Note: the PDK is modified. The flow below ran on ASAP7 with modified .lib files, in which the cells' delays, pin capacitances and power were randomly rescaled. The results are therefore not those of the original ASAP7. The other PDK files (.lef, .gds, wire RC) are unchanged.

[src/rtl/ecc_dec_correct.sv]
// Extended-Hamming (8,4) correction stage: classifies and corrects a codeword using its
// syndrome column, registers the result behind a valid/ready handshake, and keeps error statistics.
module ecc_dec_correct #(
   parameter int unsigned DATA_WIDTH = 32,
   parameter int unsigned CNT_WIDTH  = 16
) (
   input  logic                  clk,
   input  logic                  rst,
   input  logic                  in_valid,
   output logic                  in_ready,
   input  logic [DATA_WIDTH-1:0] NoisyCodeWord,
   input  logic [3:0]            column,
   output logic                  out_valid,
   input  logic                  out_ready,
   output logic [DATA_WIDTH-1:0] corr_word,
   output logic [3:0]            data_out,
   output logic [1:0]            num_of_errors,
   input  logic                  cnt_clr,
   output logic [CNT_WIDTH-1:0]  cnt_corr,
   output logic [CNT_WIDTH-1:0]  cnt_uncorr
);

   typedef enum logic {
      EMPTY = 1'b0,
      FULL  = 1'b1
   } state_t;

   state_t                state_q;
   state_t                state_d;
   logic                  xfer;
   logic [7:0]            flip_mask;
   logic [1:0]            nerr_d;
   logic [DATA_WIDTH-1:0] corr_d;

   // in_ready is combinational so the stage can stream one word per cycle
   assign in_ready  = (state_q == EMPTY) || out_ready;
   assign xfer      = in_valid && in_ready;
   assign out_valid = (state_q == FULL);

   // Syndrome decode: locate the erroneous bit (single error) or flag a double error
   always_comb begin
      flip_mask = 8'h00;
      nerr_d    = 2'd0;
      if (column == 4'b0000) begin
         nerr_d = 2'd0;
      end else if (column[3]) begin
         nerr_d = 2'd1;
         case (column[2:0])
            3'b000:  flip_mask = 8'h08;
            3'b111:  flip_mask = 8'h80;
            3'b110:  flip_mask = 8'h40;
            3'b101:  flip_mask = 8'h20;
            3'b011:  flip_mask = 8'h10;
            3'b100:  flip_mask = 8'h04;
            3'b010:  flip_mask = 8'h02;
            3'b001:  flip_mask = 8'h01;
            default: flip_mask = 8'h00;
         endcase
      end else begin
         nerr_d = 2'd2;
      end
   end

   // Upper bits pass through untouched since the mask is zero-extended
   assign corr_d = NoisyCodeWord ^ DATA_WIDTH'(flip_mask);

   always_ff @(posedge clk or posedge rst) begin
      if (rst) begin
         state_q <= EMPTY;
      end else begin
         state_q <= state_d;
      end
   end

   always_comb begin
      state_d = state_q;
      case (state_q)
         EMPTY: begin
            if (xfer) begin
               state_d = FULL;
            end
         end
         FULL: begin
            if (xfer) begin
               state_d = FULL;
            end else if (out_ready) begin
               state_d = EMPTY;
            end
         end
         default: state_d = EMPTY;
      endcase
   end

   // Result registers load only on a transfer; otherwise they hold
   always_ff @(posedge clk or posedge rst) begin
      if (rst) begin
         corr_word     <= '0;
         data_out      <= 4'h0;
         num_of_errors <= 2'd0;
      end else if (xfer) begin
         corr_word     <= corr_d;
         data_out      <= corr_d[7:4];
         num_of_errors <= nerr_d;
      end
   end

   // Saturating statistics; clear wins over a same-cycle increment
   always_ff @(posedge clk or posedge rst) begin
      if (rst) begin
         cnt_corr   <= '0;
         cnt_uncorr <= '0;
      end else if (cnt_clr) begin
         cnt_corr   <= '0;
         cnt_uncorr <= '0;
      end else if (xfer) begin
         if ((nerr_d == 2'd1) && !(&cnt_corr)) begin
            cnt_corr <= cnt_corr + CNT_WIDTH'(1);
         end
         if ((nerr_d == 2'd2) && !(&cnt_uncorr)) begin
            cnt_uncorr <= cnt_uncorr + CNT_WIDTH'(1);
         end
      end
   end

endmodule

[config.mk]
export PLATFORM = asap7
export DESIGN_NAME = ecc_dec_correct
export DESIGN_NICKNAME = d
export VERILOG_FILES = /design/src/rtl/ecc_dec_correct.sv
export SDC_FILE = /design/constraint.sdc
export NUM_CORES = 1
export LEC_CHECK = 0
export ABC_AREA = 1
export BC_NLDM_LIB_FILES = /design/modified/asap7sc7p5t_AO_RVT_FF_nldm_211120.lib /design/modified/asap7sc7p5t_INVBUF_RVT_FF_nldm_220122.lib /design/modified/asap7sc7p5t_OA_RVT_FF_nldm_211120.lib /design/modified/asap7sc7p5t_SIMPLE_RVT_FF_nldm_211120.lib /design/modified/asap7sc7p5t_SEQ_RVT_FF_nldm_220123.lib
export BUFFER_PORTS_ARGS = -buffer_cell BUFx2_ASAP7_75t_R
export CAP_MARGIN = 20
export CORE_UTILIZATION = 55
export CORNER = BC
export CTS_CLUSTER_DIAMETER = 20
export CTS_CLUSTER_SIZE = 25
export DETAILED_ROUTE_END_ITERATION = 10
export GPL_ROUTABILITY_DRIVEN = 0
export PLACE_DENSITY = 0.87
export SYNTH_ARGS = -nofsm -noshare
export SYNTH_HDL_FRONTEND = slang
export SYNTH_SLANG_ARGS = --single-unit
[constraint.sdc]
# times in ps, capacitances in fF
create_clock -name clk -period 193 [get_ports clk]
set_clock_uncertainty 10 [all_clocks]
set_input_delay 19.3 -clock clk [delete_from_list [all_inputs] [get_ports clk]]
set_output_delay 19.3 -clock clk [all_outputs]
set_load 0.5 [all_outputs]
[asap7_excerpts/config.mk]
# Some lines of asap7/config.mk
# A value set with ?= is a default, which the design's own settings replace.
export DONT_USE_CELLS          = *x1p*_ASAP7* *xp*_ASAP7*
export DONT_USE_CELLS          += SDF* ICG*
export MIN_ROUTING_LAYER       ?= M2
export MIN_CLK_ROUTING_LAYER   ?= M4
export MAX_ROUTING_LAYER       ?= M7
[asap7_excerpts/tech.lef]
# Some lines of asap7/lef/asap7_tech_1x_201209.lef
LAYER M1
  TYPE ROUTING ;
  DIRECTION VERTICAL ;
  PITCH 0.036 ;
  WIDTH 0.018 ;
END M1
LAYER M2
  TYPE ROUTING ;
  DIRECTION HORIZONTAL ;
  WIDTH 0.018 ;
  PITCH 0.045 0.036 ;
END M2
LAYER M3
  TYPE ROUTING ;
  DIRECTION VERTICAL ;
  PITCH 0.036 ;
  WIDTH 0.018 ;
END M3
LAYER M4
  TYPE ROUTING ;
  DIRECTION HORIZONTAL ;
  PITCH 0.048 ;
  WIDTH 0.024 ;
END M4
LAYER M5
  TYPE ROUTING ;
  DIRECTION VERTICAL ;
  PITCH 0.048 ;
  WIDTH 0.024 ;
END M5
LAYER M6
  TYPE ROUTING ;
  DIRECTION HORIZONTAL ;
  PITCH 0.064 ;
  WIDTH 0.032 ;
END M6
LAYER M7
  TYPE ROUTING ;
  DIRECTION VERTICAL ;
  PITCH 0.064 ;
  WIDTH 0.032 ;
  TYPE ROUTING ;
  DIRECTION VERTICAL ;
END M7
# Some lines of asap7/lef/asap7sc7p5t_28_R_1x_220121a.lef
SITE asap7sc7p5t
  CLASS CORE ;
  SIZE 0.054 BY 0.270 ;
END asap7sc7p5t
[asap7_excerpts/setRC.tcl]
# Some lines of asap7/setRC.tcl
# Resistance in kohm and capacitance in fF, per um of wire. Final timing uses extracted values instead.
set_layer_rc -layer M2 -resistance 4.62311E-02 -capacitance 1.84542E-01
set_layer_rc -layer M3 -resistance 3.63251E-02 -capacitance 1.53955E-01
set_layer_rc -layer M4 -resistance 2.03083E-02 -capacitance 1.89434E-01
set_layer_rc -layer M5 -resistance 1.93005E-02 -capacitance 1.71593E-01
set_layer_rc -layer M6 -resistance 1.18619E-02 -capacitance 1.76146E-01
set_layer_rc -layer M7 -resistance 1.25311E-02 -capacitance 1.47030E-01
set_wire_rc -signal -resistance 3.23151E-02 -capacitance 1.73323E-01
set_wire_rc -clock -resistance 5.13971E-02 -capacitance 1.44549E-01
[asap7_excerpts/modified/cells.lib]
/* modified .lib (not the original values) */
/* Excerpt of the modified library that the flow read. Cells: for some kinds of gate, the type with
   the most instances after synthesis of run 1. It also covers part of the worst setup path after
   synthesis of run 1. Some of that path's arcs have their delay table, with only the index points
   near the path's slews and loads. The other tables are samples, cut to their first index points.
   Units and nominal conditions, the same in each file, are given once. Everything else is left out.
   */
/* /design/modified/asap7sc7p5t_AO_RVT_FF_nldm_211120.lib (modified) */
library (asap7sc7p5t_AO_RVT_FF_nldm_211120) {
  delay_model : table_lookup;
  capacitive_load_unit (1,ff);
  leakage_power_unit : "1pW";
  time_unit : "1ps";
  voltage_unit : "1V";
  nom_voltage : 0.77;
  lu_table_template (delay_template_7x7_x1) {
    variable_1 : input_net_transition;
    variable_2 : total_output_net_capacitance;
  }
  cell (AO21x1_ASAP7_75t_R) {
    area : 0.08748;
    leakage_power () {
      value : 53.3098;
    }
    pin (Y) {
      direction : output;
      function : "(A1 * A2) + (B)";
    }
    pin (A1) {
      direction : input;
      capacitance : 0.502206;
    }
    pin (A2) {
      direction : input;
      capacitance : 0.51368;
    }
    pin (B) {
      direction : input;
      capacitance : 0.513915;
    }
  }
  cell (AOI21x1_ASAP7_75t_R) {
    area : 0.11664;
    pin (Y) {
      direction : output;
      function : "(!A1 * !B) + (!A2 * !B)";
      timing () {
        related_pin : "A2";
        timing_sense : negative_unate;
        timing_type : combinational;
        cell_rise (delay_template_7x7_x1) {
          index_1 ("5, 10");
          index_2 ("0.36, 0.72");
          values ( \
            "4.89809, 5.6062", \
            "5.74651, 6.49384" \
          );
        }
      }
    }
    pin (A1) {
      direction : input;
      capacitance : 1.00423;
    }
    pin (A2) {
      direction : input;
      capacitance : 0.882714;
    }
    pin (B) {
      direction : input;
      capacitance : 1.00571;
    }
  }
}
/* /design/modified/asap7sc7p5t_INVBUF_RVT_FF_nldm_220122.lib (modified) */
library (asap7sc7p5t_INVBUF_RVT_FF_nldm_211120) {
  lu_table_template (delay_template_7x7_x1) {
    variable_1 : input_net_transition;
    variable_2 : total_output_net_capacitance;
  }
  cell (BUFx2_ASAP7_75t_R) {
    area : 0.0729;
    leakage_power () {
      value : 67.8433;
    }
    pin (Y) {
      direction : output;
      function : "A";
    }
    pin (A) {
      direction : input;
      capacitance : 0.640517;
    }
  }
  cell (BUFx3_ASAP7_75t_R) {
    area : 0.08748;
    pin (Y) {
      direction : output;
      function : "A";
      timing () {
        related_pin : "A";
        timing_sense : positive_unate;
        timing_type : combinational;
        cell_rise (delay_template_7x7_x1) {
          index_1 ("10, 20, 40");
          index_2 ("2.88, 5.76, 11.52");
          values ( \
            "10.3443, 12.3651, 16.08", \
            "12.2465, 14.2761, 17.961", \
            "14.7899, 16.8423, 20.5918" \
          );
        }
      }
    }
    pin (A) {
      direction : input;
      capacitance : 0.769799;
    }
  }
  cell (INVx1_ASAP7_75t_R) {
    area : 0.04374;
    leakage_power () {
      value : 28.3761;
    }
    pin (Y) {
      direction : output;
      function : "!A";
      timing () {
        related_pin : "A";
        timing_sense : negative_unate;
        timing_type : combinational;
        cell_rise (delay_template_7x7_x1) {
          index_1 ("5, 10, 20");
          index_2 ("0.72, 1.44, 2.88");
          values ( \
            "4.53029, 6.25288, 9.62597", \
            "5.8195, 7.71972, 11.0776", \
            "7.64398, 10.168, 14.1454" \
          );
        }
      }
    }
    pin (A) {
      direction : input;
      capacitance : 0.629019;
    }
  }
}
/* /design/modified/asap7sc7p5t_OA_RVT_FF_nldm_211120.lib (modified) */
library (asap7sc7p5t_OA_RVT_FF_nldm_211120) {
  lu_table_template (delay_template_7x7_x1) {
    variable_1 : input_net_transition;
    variable_2 : total_output_net_capacitance;
  }
  cell (OAI21x1_ASAP7_75t_R) {
    area : 0.11664;
    leakage_power () {
      value : 60.4392;
    }
    pin (Y) {
      direction : output;
      function : "(!A1 * !A2) + (!B)";
      timing () {
        related_pin : "A1";
        timing_sense : negative_unate;
        timing_type : combinational;
        cell_rise (delay_template_7x7_x1) {
          index_1 ("5, 10");
          index_2 ("0.72, 1.44");
          values ( \
            "4.42198, 5.53322", \
            "5.29512, 6.38893" \
          );
        }
      }
    }
    pin (A1) {
      direction : input;
      capacitance : 1.21443;
    }
    pin (A2) {
      direction : input;
      capacitance : 1.05734;
    }
    pin (B) {
      direction : input;
      capacitance : 1.35131;
    }
  }
}
/* /design/modified/asap7sc7p5t_SIMPLE_RVT_FF_nldm_211120.lib (modified) */
library (asap7sc7p5t_SIMPLE_RVT_FF_nldm_250407) {
  lu_table_template (delay_template_7x7) {
    variable_1 : input_net_transition;
    variable_2 : total_output_net_capacitance;
  }
  power_lut_template (power_template_7x7) {
    variable_1 : input_transition_time;
    variable_2 : total_output_net_capacitance;
  }
  cell (AND2x2_ASAP7_75t_R) {
    area : 0.08748;
    pin (Y) {
      direction : output;
      function : "(A * B)";
      timing () {
        related_pin : "A";
        timing_sense : positive_unate;
        timing_type : combinational;
        cell_fall (delay_template_7x7) {
          index_1 ("5, 10, 20");
          index_2 ("2.88, 5.76");
          values ( \
            "10.568, 12.9458", \
            "11.6226, 14.0033", \
            "13.6853, 16.0685" \
          );
        }
      }
    }
    pin (A) {
      direction : input;
      capacitance : 0.463732;
    }
    pin (B) {
      direction : input;
      capacitance : 0.473149;
    }
  }
  cell (AND3x1_ASAP7_75t_R) {
    area : 0.08748;
    cell_leakage_power : 47.7169;
    leakage_power () {
      value : 47.7169;
    }
    pin (Y) {
      direction : output;
      function : "(A * B * C)";
      internal_power () {
        related_pin : "C";
        rise_power (power_template_7x7) {
          index_1 ("5, 10, 20");
          index_2 ("0.72, 1.44");
          values ( \
            "0.224517, 0.230615", \
            "0.217897, 0.223929", \
            "0.211755, 0.2157" \
          );
        }
      }
    }
    pin (A) {
      direction : input;
      capacitance : 0.535724;
    }
    pin (B) {
      direction : input;
      capacitance : 0.502207;
    }
    pin (C) {
      direction : input;
      capacitance : 0.529242;
    }
  }
  cell (NAND2x1_ASAP7_75t_R) {
    area : 0.08748;
    cell_leakage_power : 79.5949;
    leakage_power () {
      value : 79.5949;
    }
    pin (Y) {
      direction : output;
      function : "(!A) + (!B)";
      timing () {
        related_pin : "B";
        timing_sense : negative_unate;
        timing_type : combinational;
        cell_fall (delay_template_7x7) {
          index_1 ("10, 20, 40");
          index_2 ("0.72, 1.44");
          values ( \
            "6.46318, 8.36872", \
            "7.82753, 10.357", \
            "9.3744, 12.769" \
          );
        }
      }
    }
    pin (A) {
      direction : input;
      capacitance : 1.25162;
    }
    pin (B) {
      direction : input;
      capacitance : 1.25344;
    }
  }
  cell (NOR2x1_ASAP7_75t_R) {
    area : 0.08748;
    cell_leakage_power : 47.7078;
    leakage_power () {
      value : 47.7078;
    }
    pin (Y) {
      direction : output;
      function : "(!A * !B)";
      internal_power () {
        related_pin : "B";
        rise_power (power_template_7x7) {
          index_1 ("5, 10");
          index_2 ("0.72, 1.44, 2.88");
          values ( \
            "0.425427, 0.435259, 0.443166", \
            "0.414496, 0.42265, 0.433394" \
          );
        }
      }
    }
    pin (A) {
      direction : input;
      capacitance : 0.969602;
    }
    pin (B) {
      direction : input;
      capacitance : 0.982729;
    }
  }
  cell (NOR2x2_ASAP7_75t_R) {
    area : 0.1458;
    pin (Y) {
      direction : output;
      function : "(!A * !B)";
      timing () {
        related_pin : "A";
        timing_sense : negative_unate;
        timing_type : combinational;
        cell_fall (delay_template_7x7) {
          index_1 ("20, 40");
          index_2 ("1.44, 2.88, 5.76");
          values ( \
            "8.14386, 9.8952, 12.8348", \
            "10.4709, 12.7745, 16.5887" \
          );
        }
      }
    }
    pin (A) {
      direction : input;
      capacitance : 1.8764;
    }
    pin (B) {
      direction : input;
      capacitance : 1.98166;
    }
  }
  cell (OR2x2_ASAP7_75t_R) {
    area : 0.08748;
    cell_leakage_power : 111.071;
    leakage_power () {
      value : 111.071;
    }
    pin (Y) {
      direction : output;
      function : "(A) + (B)";
      timing () {
        related_pin : "A";
        timing_sense : positive_unate;
        timing_type : combinational;
        cell_rise (delay_template_7x7) {
          index_1 ("5, 10");
          index_2 ("1.44, 2.88, 5.76");
          values ( \
            "9.85575, 11.4809, 14.3459", \
            "10.9326, 12.5536, 15.4238" \
          );
        }
      }
    }
    pin (A) {
      direction : input;
      capacitance : 0.430589;
    }
    pin (B) {
      direction : input;
      capacitance : 0.429032;
    }
  }
  cell (TIEHIx1_ASAP7_75t_R) {
    area : 0.04374;
    cell_leakage_power : 0.622689;
    leakage_power () {
      value : 0.622689;
    }
    pin (H) {
      direction : output;
      function : "1";
    }
  }
  cell (XNOR2x2_ASAP7_75t_R) {
    area : 0.16038;
    cell_leakage_power : 104.968;
    leakage_power () {
      value : 104.968;
    }
    pin (Y) {
      direction : output;
      function : "(A * B) + (!A * !B)";
      timing () {
        related_pin : "A";
        timing_sense : non_unate;
        timing_type : combinational;
        cell_rise (delay_template_7x7) {
          index_1 ("5, 10");
          index_2 ("1.44, 2.88");
          values ( \
            "14.5147, 16.1019", \
            "15.3235, 16.9144" \
          );
        }
      }
    }
    pin (A) {
      direction : input;
      capacitance : 0.887437;
    }
    pin (B) {
      direction : input;
      capacitance : 0.831759;
    }
  }
}
/* /design/modified/asap7sc7p5t_SEQ_RVT_FF_nldm_220123.lib (modified) */
library (asap7sc7p5t_SEQ_RVT_FF_nldm_220123) {
  lu_table_template (delay_template_7x7) {
    variable_1 : input_net_transition;
    variable_2 : total_output_net_capacitance;
  }
  power_lut_template (passive_power_template_7x1) {
    variable_1 : input_transition_time;
  }
  cell (DFFASRHQNx1_ASAP7_75t_R) {
    area : 0.37908;
    leakage_power () {
      value : 177.324;
    }
    pin (QN) {
      direction : output;
      function : "IQN";
      timing () {
        related_pin : "CLK";
        timing_sense : non_unate;
        timing_type : rising_edge;
        cell_rise (delay_template_7x7) {
          index_1 ("5, 10");
          index_2 ("2.88, 5.76");
          values ( \
            "42.601, 51.5047", \
            "44.0067, 52.9086" \
          );
        }
      }
    }
    pin (CLK) {
      direction : input;
      capacitance : 0.437742;
      internal_power () {
        when : "(!D * !RESETN * !SETN * !QN)";
        rise_power (passive_power_template_7x1) {
          index_1 ("5, 10, 20");
          values ( \
            "0.284325, 0.280211, 0.276226" \
          );
        }
      }
    }
    pin (D) {
      direction : input;
      capacitance : 0.542383;
    }
    pin (RESETN) {
      direction : input;
      capacitance : 0.698531;
    }
    pin (SETN) {
      direction : input;
      capacitance : 1.01308;
    }
    ff (IQN,IQNN) {
      clear : "!SETN";
      clocked_on : "CLK";
      next_state : "!D";
      preset : "!RESETN";
    }
  }
}
(results with the modified .lib)
Word-level counts from Yosys, hierarchy flattened
Memories as Yosys holds them, arrays and structs flattened.
Index checks and enable logic that the tools add are counted.
{"block": "word_totals", "ff_bits": 71, "latch_bits": 0, "mem_bits_rw": 0, "rom_bits": 64, "input_bits": 41, "out_inout_bits": 72, "wordCells": 41, "memories": 1}
{"block": "classes", "addsub": 2, "multipliers": 0, "div_mod_pow": 0, "order_cmp": 0, "eq_ne": 2, "n_shift": 0, "muxes": 14, "bitwise_logic": 2, "n_reduce_logical": 14}
{"name": "(name not given)", "depth": 8, "width": 8, "rd": 1, "rd_ports_with_merged_regs": 0, "wr": 0, "line_no": "48", "source": "case (column[2:0])"}
{"operator": "2-to-1 mux 16 bit", "n": 6}
{"operator": "adder 16 x 1 -> 16 bit, second input constant", "n": 2}
{"operator": "AND reduction 16 bit", "n": 2}
{"operator": "bitwise XOR 32 x 8 -> 32 bit", "n": 1}
{"operator": "2-to-1 mux 8 bit", "n": 2}
{"operator": "nonzero test 2 bit", "n": 3}
{"operator": "logical NOT 4 bit", "n": 1}
{"operator": "2-to-1 mux 2 bit", "n": 2}
{"operator": "AND reduction 2 bit", "n": 2}
{"operator": "logical AND 1 bit", "n": 3}
{"operator": "2-to-1 mux 1 bit", "n": 3}
{"operator": "equality test 2 x 1 -> 1 bit, second input constant", "n": 1}
{"operator": "equality test 2 bit, second input constant", "n": 1}
{"operator": "logical NOT 1 bit", "n": 2}
{"operator": "one-hot mux 1 bit (2 select lines)", "n": 1}
{"operator": "logical OR 1 bit", "n": 1}
{"operator": "inverter 1 bit", "n": 1}

Longest topological paths before layout
Gate-level depths: netlist of run 1.
{"block": "depth", "word_depth": 7, "ltp_mapped": 8, "ltp_nobuf": 8}

Least setup slack after synthesis of run 1
No wires, ideal clock.
{"block": "synth_timing", "path_kind": "reg2reg", "start": "register cnt_uncorr[0]", "end": "register cnt_uncorr[6]", "setup_time_ps": 13.7, "t_arrival_ps": 126.0, "t_required_ps": 169.3, "path_slack_ps": 43.4, "stages_incl_launch_ff": 8, "n_path_buf": 1, "synth_period_minus_slack_ps": 149.6, "cell_sequence": "DFFASRHQNx1 -> NOR2x2 -> AND2x2 -> AND2x2 -> AOI21x1 -> BUFx3 -> NAND2x1 -> AOI21x1"}
{"block": "synth_between", "elab_chain_len": 5, "elab_cells_between_ends": 9, "cone_classes": "add/sub: 1; mux: 3; reduce/logical: 5"}
{"item": "start: declaration", "line_no": "20", "source": "output logic [CNT_WIDTH-1:0] cnt_uncorr"}
{"item": "start signal: assignment", "line_no": "120", "source": "cnt_uncorr <= cnt_uncorr + CNT_WIDTH'(1);"}
{"item": "parallel branches: the longest is 5 deep, another holds adder 16 x 1 -> 16 bit"}
Several ways; the timed one is not identified. The select of a mux whose other input is x is not followed.
A chain may end at the register's enable or synchronous reset.

Worst setup path in the final report of run 1
{"block": "layout_timing", "start": "register cnt_uncorr[0]", "end": "register cnt_uncorr[9]"}
The elaborated chain is that of the path after synthesis.

The excerpt's cells in the synthesized netlist of run 1
{"lib_cell": "INVx1", "n": 78, "total_area_um2": 3.412}
{"lib_cell": "DFFASRHQNx1", "n": 67, "total_area_um2": 25.398}
{"lib_cell": "NOR2x1", "n": 51, "total_area_um2": 4.461}
{"lib_cell": "AND3x1", "n": 47, "total_area_um2": 4.112}
{"lib_cell": "AO21x1", "n": 38, "total_area_um2": 3.324}
{"lib_cell": "AND2x2", "n": 32, "total_area_um2": 2.799}
{"lib_cell": "AOI21x1", "n": 27, "total_area_um2": 3.149}
{"lib_cell": "OAI21x1", "n": 23, "total_area_um2": 2.683}
{"lib_cell": "NAND2x1", "n": 20, "total_area_um2": 1.750}
{"lib_cell": "BUFx2", "n": 15, "total_area_um2": 1.094}
{"lib_cell": "XNOR2x2", "n": 8, "total_area_um2": 1.283}
{"lib_cell": "NOR2x2", "n": 2, "total_area_um2": 0.292}
{"lib_cell": "BUFx3", "n": 2, "total_area_um2": 0.175}
{"lib_cell": "OR2x2", "n": 2, "total_area_um2": 0.175}
{"lib_cell": "TIEHIx1", "n": 1, "total_area_um2": 0.044}
{"lib_cell": "types not in the excerpt (8)", "n": 24, "total_area_um2": 3.222}
{"lib_cell": "total", "n": 437, "total_area_um2": 57.372}

Worst setup path after synthesis of run 1, arc by arc
No wires, ideal clock.
{"block": "synth_path_start", "path_kind": "reg2reg", "launch_clock_arrival_ps": 0.0}
{"lib_cell": "DFFASRHQNx1", "arc": "CLK->QN", "edge_in_out": "rise->rise", "input_transition_ps": 0.0, "load_fF": 3.97, "arc_delay_ps": 44.6, "t_out_ps": 44.6}
{"lib_cell": "NOR2x2", "arc": "A->Y", "edge_in_out": "rise->fall", "input_transition_ps": 30.9, "load_fF": 3.50, "arc_delay_ps": 12.2, "t_out_ps": 56.8}
{"lib_cell": "AND2x2", "arc": "A->Y", "edge_in_out": "fall->fall", "input_transition_ps": 13.8, "load_fF": 3.58, "arc_delay_ps": 13.0, "t_out_ps": 69.7}
{"lib_cell": "AND2x2", "arc": "A->Y", "edge_in_out": "fall->fall", "input_transition_ps": 7.7, "load_fF": 3.27, "arc_delay_ps": 11.5, "t_out_ps": 81.2}
{"lib_cell": "AOI21x1", "arc": "A1->Y", "edge_in_out": "fall->rise", "input_transition_ps": 7.2, "load_fF": 5.50, "arc_delay_ps": 14.8, "t_out_ps": 96.0}
{"lib_cell": "BUFx3", "arc": "A->Y", "edge_in_out": "rise->rise", "input_transition_ps": 27.3, "load_fF": 7.90, "arc_delay_ps": 16.6, "t_out_ps": 112.6}
{"lib_cell": "NAND2x1", "arc": "B->Y", "edge_in_out": "rise->fall", "input_transition_ps": 13.5, "load_fF": 0.88, "arc_delay_ps": 7.4, "t_out_ps": 120.0}
{"lib_cell": "AOI21x1", "arc": "A2->Y", "edge_in_out": "fall->rise", "input_transition_ps": 9.2, "load_fF": 0.54, "arc_delay_ps": 6.0, "t_out_ps": 126.0}
{"block": "synth_capture", "t_arrival_ps": 126.0, "t_required_ps": 169.3, "path_slack_ps": 43.4}

(results with the modified .lib)
==> impl_metrics.py, run 1 <==
metrics = {
    "routing": {
        "drt_pass1_iterations": 3,
        "dr.first_iter.drc_count": 77,
        "wl_per_cell_um": 1.724,
        "vias": 4814,
        "drt_wl_total_um": 1331,
        "ant_nets": 0,
        "vias_per_cell": 6.236,
        "drc": 0,
    },
    "setup_path": {
        "end_kind": "register",
        "worst_setup_path_start_kind": "register",
        "crit_type": "register to register",
        "cp_max_fo": 16,
        "crit_arrival_ps": 191,
        "crit_required_ps": 202,
    },
    "yosys": {
        "seq_area_frac_synth_pct": 44.27,
        "netlist_area_um2": 57.37,
        "syn_avg_cell_area_um2": 0.1313,
        "yosysUniqueCellTypes": 23,
        "synthCells": 437,
        "synth-seq-cells": 67,
        "synth_warnings": 1,
    },
    "power": {
        "p_comb_share_pct": 29.8,
        "p_clk_share_pct": 28.4,
        "p_leak_nw": 29.44,
        "p_per_area_mw_per_mm2": 11360,
        "internal_power_mw": 0.5301,
        "power_mw": 0.8713,
        "switching_share_pct": 39.16,
        "seqPwrFrac_pct": 41.7,
        "power.switching_mw": 0.3412,
        "ir_drop_v": 0.006033,
    },
    "clock_network": {
        "clock_latency_ps": 32,
        "cts_buffers": 9,
        "cts.htree.levels": 3,
        "clk_pin_slew_ps": 17,
        "cts_setup_buffers": 0,
        "cts_hold_buf": 77,
        "clock-root-buffer": "BUFx2",
        "cts.sinks": 67,
        "clk_path_buf_depth": 2,
        "post_cts_resized": 0,
        "cts_tree": "built",
    },
    "sta": {
        "finalHoldViolCount": 0,
        "maxSlewHeadroom_pct": 61.24,
        "rsz0062_at_grt": "false",
        "fmax_mhz": 5483,
        "slew_violations": 0,
        "layout_min_cycle_time_ps": 182.4,
        "finalCritPeriodShare_pct": 94.51,
        "layout_setup_ws_ps": 10.61,
        "tightest_slew_ps": 124.0,
        "worst_hold_slack_ps": 1.634,
        "finalSetupViolCount": 0,
        "tns_ps": 0,
    },
    "placement": {
        "port_buffers": 112,
        "dp_cells": 678,
        "place_area_um2": 69.90,
        "pre_cts_ws_ps": 14.26,
        "place_hpwl_um": 885.1,
    },
    "flow_run": {
        "maxCapViolCount": 0,
    },
    "layout": {
        "final_cell_mix": "199 x BUFx2, 80 x INVx1, 67 x DFFASRHQNx1, 67 x TIEHIx1, 51 x NOR2x1",
        "area_growth_pct": 33.65,
        "final_nets": 734,
        "num_antenna_cells": 0,
        "fillers": 521,
        "drive_above_1_share_pct": 38.54,
        "final_common_cell": "BUFx2",
        "fin_area_um2": 76.68,
        "fin_cells": 772,
        "finish.utilization_pct": 75.60,
    },
    "die": {
        "boundaryPins": 113,
        "die_w_um": 12.21,
        "die_area_um2": 149.2,
        "rows": 37,
        "core_um2": 101.4,
        "die_h_um": 12.21,
        "start_util_pct": 56.57,
    },
    "global_routing": {
        "grt-ovfl-total": 0,
        "grt_pass1_wl_um": 2136,
        "grt_max_degree": 68,
        "track_usage_pct": 11.08,
        "grt_pass1_vias": 4623,
    },
    "worst_hold_path": {
        "hold_class": "input pin to register",
    },
    "status": {
        "status": "finished clean",
    },
}
[final timing paths]
check	slack, ps	startpoint	end	depth (start not counted)
min in group asynchronous	2	rst	corr_word[3]	4
setup reg to reg	11	cnt_uncorr[0]	cnt_uncorr[9]	6
max in group asynchronous	132	rst	cnt_corr[13]	4
setup / recovery	11	cnt_uncorr[0]	cnt_uncorr[9]	6
hold / removal	2	cnt_clr	cnt_corr[11]	3
hold reg to reg	29	cnt_uncorr[11]	cnt_uncorr[11]	1
[cell usage after synthesis]
cell type | number | area share [%]
OR2x2 | 2 | 0.30
INVx1 | 78 | 5.9
INVx2 | 1 | 0.10
NOR2x1 | 51 | 7.8
AND3x1 | 47 | 7.2
BUFx3 | 2 | 0.30
TIEHIx1 | 1 | 0.076
DFFASRHQNx1 | 67 | 44
AOI21x1 | 27 | 5.5
AND4x1 | 3 | 0.53
AND2x4 | 1 | 0.25
AO21x1 | 38 | 5.8
OA21x2 | 4 | 0.71
OAI22x1 | 5 | 1.3
NAND2x1 | 20 | 3.0
OAI21x1 | 23 | 4.7
AND2x2 | 32 | 4.9
XNOR2x2 | 8 | 2.2
BUFx2 | 15 | 1.9
XOR2x2 | 8 | 2.2
AOI211x1 | 1 | 0.30
NOR2x2 | 2 | 0.51
OA211x2 | 1 | 0.20
[layer usage]
metal | vias to the layer above | global-route usage, % | wire length, µm
M1 | 1821 | - | -
M2 | 2524 | 22.20 | 414
M3 | 382 | 24.07 | 695
M4 | 87 | 3.181 | 144
M5 | 0 | 4.671 | 77
M6 | 0 | 0 | 0
M7 | - | 0 | 0
[registers in the layout, summed over array words and instances (netlist names)]
register,cells
corr_word,32
num_of_errors,2
cnt_uncorr,16
cnt_corr,16
out_valid,1
[critical path, stage by stage (launching register included)]
cell and delay (ps):
DFFASRHQNx1 49, NOR2x2 13, AND2x2 14, AND2x2 12
AOI21x1 31, NAND2x1 29, OAI22x1 8
[power by group through the flow]
stage	clock network, mW	registers [mW]	logic (mW)
finish	0.248	0.364	0.260
global route	0.266	0.365	0.273
detailed placement	0	0.372	0.219
CTS	0.248	0.364	0.254
global placement	0	0.371	0.216
floorplan	0	0.370	0.139
[logic make-up after synthesis]
family                 after synthesis  share of synthesized area (%)
AO/OA/AOI/OAI                       99                          18.45
XOR/XNOR                            16                          4.473
buffers and inverters               96                          8.259
flip-flops                          67                          44.27
other                                1                        0.07624
AND/OR/NAND/NOR                    158                          24.47
[final cells by class]
| type | count | area (µm²) | share of cell area [%] |
|---|---|---|---|
| Sequential cell | 67 | 25.40 | 33.12 |
| Clock buffer | 9 | 0.6561 | 0.8557 |
| Inverter | 79 | 3.470 | 4.526 |
| Timing Repair Buffer | 196 | 14.43 | 18.82 |
| Multi-Input combinational cell | 273 | 27.19 | 35.46 |
| Tie cell | 67 | 2.931 | 3.822 |
| Tap cell | 74 | 2.158 | 2.814 |
| Clock inverter | 7 | 0.4374 | 0.5705 |
(Power assumes the default switching activity.)
==> run 2, diff against run 1 <==
REMOVE_ABC_BUFFERS = 1   (was default)
(results with the modified .lib)
==> run 2 against run 1 <==
  * The flow now finishes with violations (hold timing)
  * Maximum frequency rose by 6.2%
  * Worst hold slack got worse by 6.7 ps
  * Via count increased by 0.93%
  * Die area did not move
  * First-iteration DRC count increased by 31%
  * Wire length decreased by 0.15%
  * Critical path type unchanged
==> impl_metrics.py, run 2 (synthesis gave the netlist of run 1 again) <==
metrics = {
    "status": {
        "status": "finished with violations",
        "violations": "hold timing",
    },
    "placement": {
        "port_buffers": 112,
        "pre_cts_ws_ps": 26.86,
        "place_hpwl_um": 906.4,
    },
    "setup_path": {
        "crit_arrival_ps": 180,
        "cp_num_buf_inv": 0,
        "slowest_stage": "DFFASRHQNx1",
        "crit_top_cell": "AND2x2",
        "crit_family": "simple AND/OR/NAND/NOR gates",
        "crit_required_ps": 201,
        "cp_max_fo": 11,
        "crit_type": "register to register",
        "crit_path_max_incr_delay_ps": 50,
        "end_kind": "register",
        "worst_setup_path_start_kind": "register",
        "crit_chain": "NOR2x2 -> AND2x2 -> AND2x2 -> AOI21x1 -> NAND2x1 -> OAI22x1",
    },
    "clock_network": {
        "clock_latency_ps": 32,
        "clock-root-buffer": "BUFx2",
        "cts.sinks": 67,
        "clk_pin_slew_ps": 18,
        "clk_path_buf_depth": 2,
        "cts.htree.levels": 3,
        "cts_buffers": 9,
        "cts_tree": "built",
        "cts_setup_buffers": 0,
    },
    "power": {
        "p_comb_share_pct": 29.6,
        "internal_power_mw": 0.5489,
        "p_leak_nw": 30.04,
        "p_per_area_mw_per_mm2": 11580,
        "p_clk_share_pct": 29.7,
        "seqPwrFrac_pct": 40.6,
        "switching_share_pct": 38.77,
        "power.switching_mw": 0.3477,
        "ir_drop_v": 0.005065,
    },
    "die": {
        "rows": 37,
        "start_util_pct": 56.57,
        "core_um2": 101.4,
        "die_w_um": 12.21,
        "boundaryPins": 113,
        "die_h_um": 12.21,
        "die_area_um2": 149.2,
    },
    "routing": {
        "dr.first_iter.drc_count": 101,
        "drt_pass1_iterations": 4,
        "wl_per_cell_um": 1.704,
        "vias": 4859,
        "vias_per_cell": 6.229,
        "ant_nets": 0,
        "drt_wl_total_um": 1329,
        "drc": 0,
    },
    "sta": {
        "slew_violations": 0,
        "layout_setup_ws_ps": 21.28,
        "rsz0062_at_grt": "false",
        "worst_hold_slack_ps": -5.111,
        "finalHoldViolCount": 8,
        "layout_min_cycle_time_ps": 171.7,
        "fmax_mhz": 5824,
        "tns_ps": 0,
        "finalCritPeriodShare_pct": 88.97,
        "finalSetupViolCount": 0,
        "maxSlewHeadroom_pct": 59.57,
        "tightest_slew_ps": 129.4,
    },
    "layout": {
        "area_growth_pct": 34.94,
        "final_cell_mix": "201 x BUFx2, 78 x INVx1, 67 x DFFASRHQNx1, 67 x TIEHIx1, 51 x NOR2x1",
        "final_nets": 742,
        "regMostFlops": "corr_word",
        "finish.utilization_pct": 76.34,
        "final_common_cell": "BUFx2",
        "fillers": 478,
        "drive_above_1_share_pct": 39.52,
        "num_antenna_cells": 0,
        "largest_register_ff_count": 32,
        "reg_top3": "corr_word: 32 flops, cnt_corr: 16 flops, cnt_uncorr: 16 flops",
    },
    "flow_run": {
        "maxCapViolCount": 0,
    },
    "global_routing": {
        "grt_pass1_wl_um": 2155,
        "grt_max_degree": 68,
        "grt_pass1_vias": 4699,
        "grt-ovfl-total": 0,
        "track_usage_pct": 11.08,
    },
    "worst_hold_path": {
        "hold_class": "input pin to async pin",
    },
}
[run 2: metrics by stage]
| stage | instances | hold slack [ps] | power (mW) | instance area [µm²] |
|---|---|---|---|---|
| after global routing | 780 | 0.1403 | 0.9251 | 77.42 |
| after detailed placement | 684 | 22.15 | 0.5928 | 70.36 |
| after global placement | 684 | 21.88 | 0.5887 | 70.36 |
| after CTS | 780 | 1.386 | 0.8921 | 77.42 |
| final | 780 | -5.111 | 0.8966 | 77.42 |
| after floorplan | 486 | 2.849 | 0.4952 | 58.99 |
[run 2: area by class of cell]
type / instances / area, µm² / share of cell area, %
Tie cell: 67 / 2.931 / 3.785
Tap cell: 74 / 2.158 / 2.787
Multi-Input combinational cell: 273 / 27.19 / 35.12
Clock inverter: 6 / 0.4520 / 0.5838
Sequential cell: 67 / 25.40 / 32.81
Timing Repair Buffer: 204 / 15.05 / 19.44
Inverter: 79 / 3.470 / 4.482
Clock buffer: 10 / 0.7727 / 0.9981
[run 2: power groups by stage]
stage	sequential (mW)	clock [mW]	combinational [mW]
4_1_cts	0.364	0.268	0.261
3_3_place_gp	0.371	0	0.218
5_1_grt	0.366	0.280	0.280
6_report	0.364	0.267	0.266
2_1_floorplan	0.370	0	0.125
3_5_place_dp	0.372	0	0.221
[run 2: final timing paths]
check / from / endpoint / slack, ps / depth (start not counted)
worst max-delay path: cnt_uncorr[0] / cnt_uncorr[9] / 21 / 6
worst min-delay path: rst / corr_word[6] / -5 / 4
worst max register to register: cnt_uncorr[0] / cnt_uncorr[9] / 21 / 6
worst min register to register: cnt_uncorr[11] / cnt_uncorr[11] / 30 / 1
max in group asynchronous: rst / cnt_corr[13] / 133 / 4
min in group clk: NoisyCodeWord[27] / corr_word[27] / 2 / 5
[run 2: timing repair]
| item | CTS | global route |
|---|---|---|
| resized for setup | 0 | 0 |
| hold endpoints to repair | 55 | 0 |
| hold buffers | 80 | 0 |
| endpoints found under the setup margin | 0 | 0 |
[run 2: worst reg2reg max path, stage delays in order, from the launching register on]
cell and delay [ps]:
DFFASRHQNx1 50, NOR2x2 14, AND2x2 14, AND2x2 13, AOI21x1 23, NAND2x1 27, OAI22x1 8
[run 2: per-layer routing]
layer  wire [µm]  vias up  GRT usage (%)
M7             0        -              0
M6             0        0              0
M5            73        0          4.395
M4           141       88          3.101
M3           693      364          24.15
M2           421     2570          22.41
M1             -     1837              -
==> run 3, diff against run 2 <==
ABC_AREA = default   (was 1)
CORE_UTILIZATION = 53   (was 55)
PLACE_DENSITY = 0.85   (was 0.87)
(results with the modified .lib)
==> run 3 against run 2 <==
  * The run now ends clean
  * Non-clock buffer count is 16 lower
  * Via count is 16% lower
  * Sequential share of layout area is 3.6 points higher
  * Setup slack worse by 1.7 ps
  * Wire length is 14% lower
  * Cell count is 12% lower
  * Die area is 6.3% lower
  * Sequential cell count stayed put
  * Synthesized cell count is 18% lower
  * Cell area is 9.9% lower
  * Critical path depth is 1 lower
  * Sequential power is 4% higher
==> impl_metrics.py, run 3 <==
metrics = {
    "clock_network": {
        "cts_tree": "built",
        "cts.htree.levels": 3,
        "cts.sinks": 67,
        "clk_pin_slew_ps": 18,
        "clock-root-buffer": "BUFx2",
        "clk_path_buf_depth": 2,
        "cts_setup_buffers": 0,
        "clock_latency_ps": 32,
        "cts_buffers": 9,
    },
    "yosys": {
        "netlist_area_um2": 51.16,
        "yosysUniqueCellTypes": 30,
        "ys.flop_type": "DFFASRHQNx1",
        "synth_top_area_share_pct": 49.64,
        "synth_common_cells": "75 x INVx1, 67 x DFFASRHQNx1, 37 x OA21x2, 26 x OR2x2, 18 x XNOR2x2",
        "yosysTopAreaCell": "DFFASRHQNx1",
        "syn_avg_cell_area_um2": 0.1421,
        "synthTopCellsByArea": "DFFASRHQNx1 50%, OA21x2 7.4%, INVx1 6.4%",
        "synth-async-reset-ratio_pct": 100.0,
        "seq_area_frac_synth_pct": 49.64,
        "synth_most_common_cell": "INVx1",
        "synth_warnings": 1,
        "synthCells": 360,
        "synth-seq-cells": 67,
    },
    "layout": {
        "area_growth_pct": 36.34,
        "final_common_cell": "BUFx2",
        "final_cell_mix": "191 x BUFx2, 75 x INVx1, 67 x DFFASRHQNx1, 67 x TIEHIx1, 37 x OA21x2",
        "regMostFlops": "corr_word",
        "final_nets": 648,
        "largest_register_ff_count": 32,
        "reg_top3": "corr_word: 32 flops, cnt_corr: 16 flops, cnt_uncorr: 16 flops",
        "drive_above_1_share_pct": 51.31,
        "num_antenna_cells": 0,
        "finish.utilization_pct": 73.42,
    },
    "setup_path": {
        "crit_type": "register to register",
        "r2r_start": "cnt_corr[3]",
        "crit_required_ps": 201,
        "cp-startpoint": "cnt_corr[3]",
        "crit_chain": "OR5x1 -> OR4x2 -> OR4x1 -> OR3x1 -> AOI21x1",
        "r2r.worst_path.cells": 5,
        "r2r_slack_ps": 20,
        "end_kind": "register",
        "rr_endpoint": "cnt_corr[14]",
        "worst_setup_path_start_kind": "register",
        "crit_path_max_incr_delay_ps": 46,
        "cp_max_fo": 6,
        "crit_arrival_ps": 182,
        "slowest_stage": "DFFASRHQNx1",
    },
    "power": {
        "switching_share_pct": 35.93,
        "p_leak_nw": 29.94,
        "p_per_area_mw_per_mm2": 12420,
        "seqPwrFrac_pct": 43.6,
        "ir_drop_v": 0.004170,
        "power.switching_mw": 0.3113,
        "p_clk_share_pct": 28.6,
        "internal_power_mw": 0.5551,
        "p_comb_share_pct": 27.8,
        "power_mw": 0.8664,
    },
    "sta": {
        "finalHoldViolCount": 0,
        "finalSetupViolCount": 0,
        "layout_min_cycle_time_ps": 173.4,
        "worst_hold_slack_ps": 2.061,
        "finalCritPeriodShare_pct": 89.83,
        "slew_violations": 0,
        "maxSlewHeadroom_pct": 69.37,
        "tightest_slew_ps": 98.03,
        "fmax_mhz": 5768,
        "rsz0062_at_grt": "false",
        "tns_ps": 0,
    },
    "die": {
        "start_util_pct": 53.85,
        "boundaryPins": 113,
        "die_w_um": 11.82,
        "rows": 36,
        "die_h_um": 11.82,
        "core_um2": 95.00,
        "die_area_um2": 139.8,
    },
    "flow_run": {
        "maxCapViolCount": 0,
    },
    "routing": {
        "drc": 0,
        "wl_m4_um": 122,
        "wl_m2_um": 394,
        "dr.first_iter.drc_count": 104,
        "drt_wl_total_um": 1147,
        "vias": 4058,
        "drt_pass1_iterations": 3,
        "vias_per_cell": 5.933,
        "ant_nets": 0,
        "wl_m3_um": 569,
        "wl_per_cell_um": 1.677,
    },
    "placement": {
        "port_buffers": 112,
        "place_hpwl_um": 765.2,
    },
    "status": {
        "status": "finished clean",
    },
    "global_routing": {
        "track_usage_pct": 9.844,
        "grt-ovfl-total": 0,
        "grt_max_degree": 68,
        "grt_pass1_vias": 3922,
        "grt_pass1_wl_um": 1786,
    },
    "worst_hold_path": {
        "hold_class": "input pin to register",
        "min_from": "column[3]",
        "min_path_cells": 4,
        "hold_end": "corr_word[7]",
    },
}
==> run 3: changes by cell type in the layout (fill, tap and decap cells not counted), moves of 15 or more <==
cell     before  now
AND2x2       32   17
AND3x1       47   15
AO21x1       38    5
AOI21x1      27    4
NOR2x1       51    8
OA21x2        4   37
OAI21x1      23    7
OR2x2         2   26
==> run 3: routing by layer <==
metal | share of wire, % | GRT usage, % | vias to the layer above
M1 | - | - | 1551
M4 | 11 | 3.170 | 64
M5 | 5.4 | 3.343 | 0
M6 | 0 | 0 | 0
M7 | 0 | 0 | -
M2 | 34 | 21.41 | 2181
M3 | 50 | 20.43 | 262
==> run 3: layout make-up <==
class | instances | area (µm²)
tie cells | 67 | 2.931
well taps | 72 | 2.100
flip-flops and latches | 67 | 25.40
fillers | 428 | 25.25
repair buffers | 188 | 13.79
clock buffers | 9 | 0.6561
inverters | 76 | 3.339
multi-input cells | 198 | 21.04
clock inverters | 7 | 0.4957
==> run 3: power by group through the flow <==
stage          Combinational (mW)  Clock (mW)  Sequential [mW]
4_1_cts                     0.234       0.250            0.377
2_1_floorplan               0.119           0            0.385
3_3_place_gp                0.204           0            0.385
5_1_grt                     0.254       0.264            0.379
6_report                    0.241       0.248            0.377
3_5_place_dp                0.206           0            0.386
==> run 3: kinds of logic after synthesis <==
family | after synthesis | synth area share, %
compound gates | 56 | 11.54
xor+xnor | 23 | 7.296
buf+inv | 94 | 9.148
flops | 67 | 49.64
other cells | 1 | 0.08549
simple gates | 119 | 22.29
==> run 3: how the worst max path moves through the flow <==
stage / to / slack, ps / cells past startpoint
finish: cnt_corr[14] / 20 / 5
global placement: cnt_corr[14] / 26 / 5
CTS: cnt_corr[14] / 21 / 5
detailed placement: cnt_corr[14] / 23 / 5
global route: cnt_corr[14] / 16 / 5
floorplan: cnt_corr[14] / 14 / 5
==> run 3: critical path: cells and delay by family (launching register included) <==
kind               cells  cell delay, ps
and+or+nand+nor        4              97
DFF                    1              46
AOI/OAI and AO/OA      1               6
==> run 3: what timing repair did <==
item / 4_1_cts / 5_1_grt
endpoints found under the hold margin: 44 / 15
hold buffers: 63 / 7
endpoints found under the setup margin: 0 / 0
gates resized for setup: 0 / 0
==> run 3: stage by stage <==
step / cells / worst slack, ps / instance area (µm²)
after floorplan: 408 / 13.66 / 52.71
after global placement: 598 / 25.65 / 63.50
after detailed placement: 598 / 23.09 / 63.50
after CTS: 677 / 20.62 / 69.24
after global routing: 684 / 16.37 / 69.75
final: 684 / 19.63 / 69.75
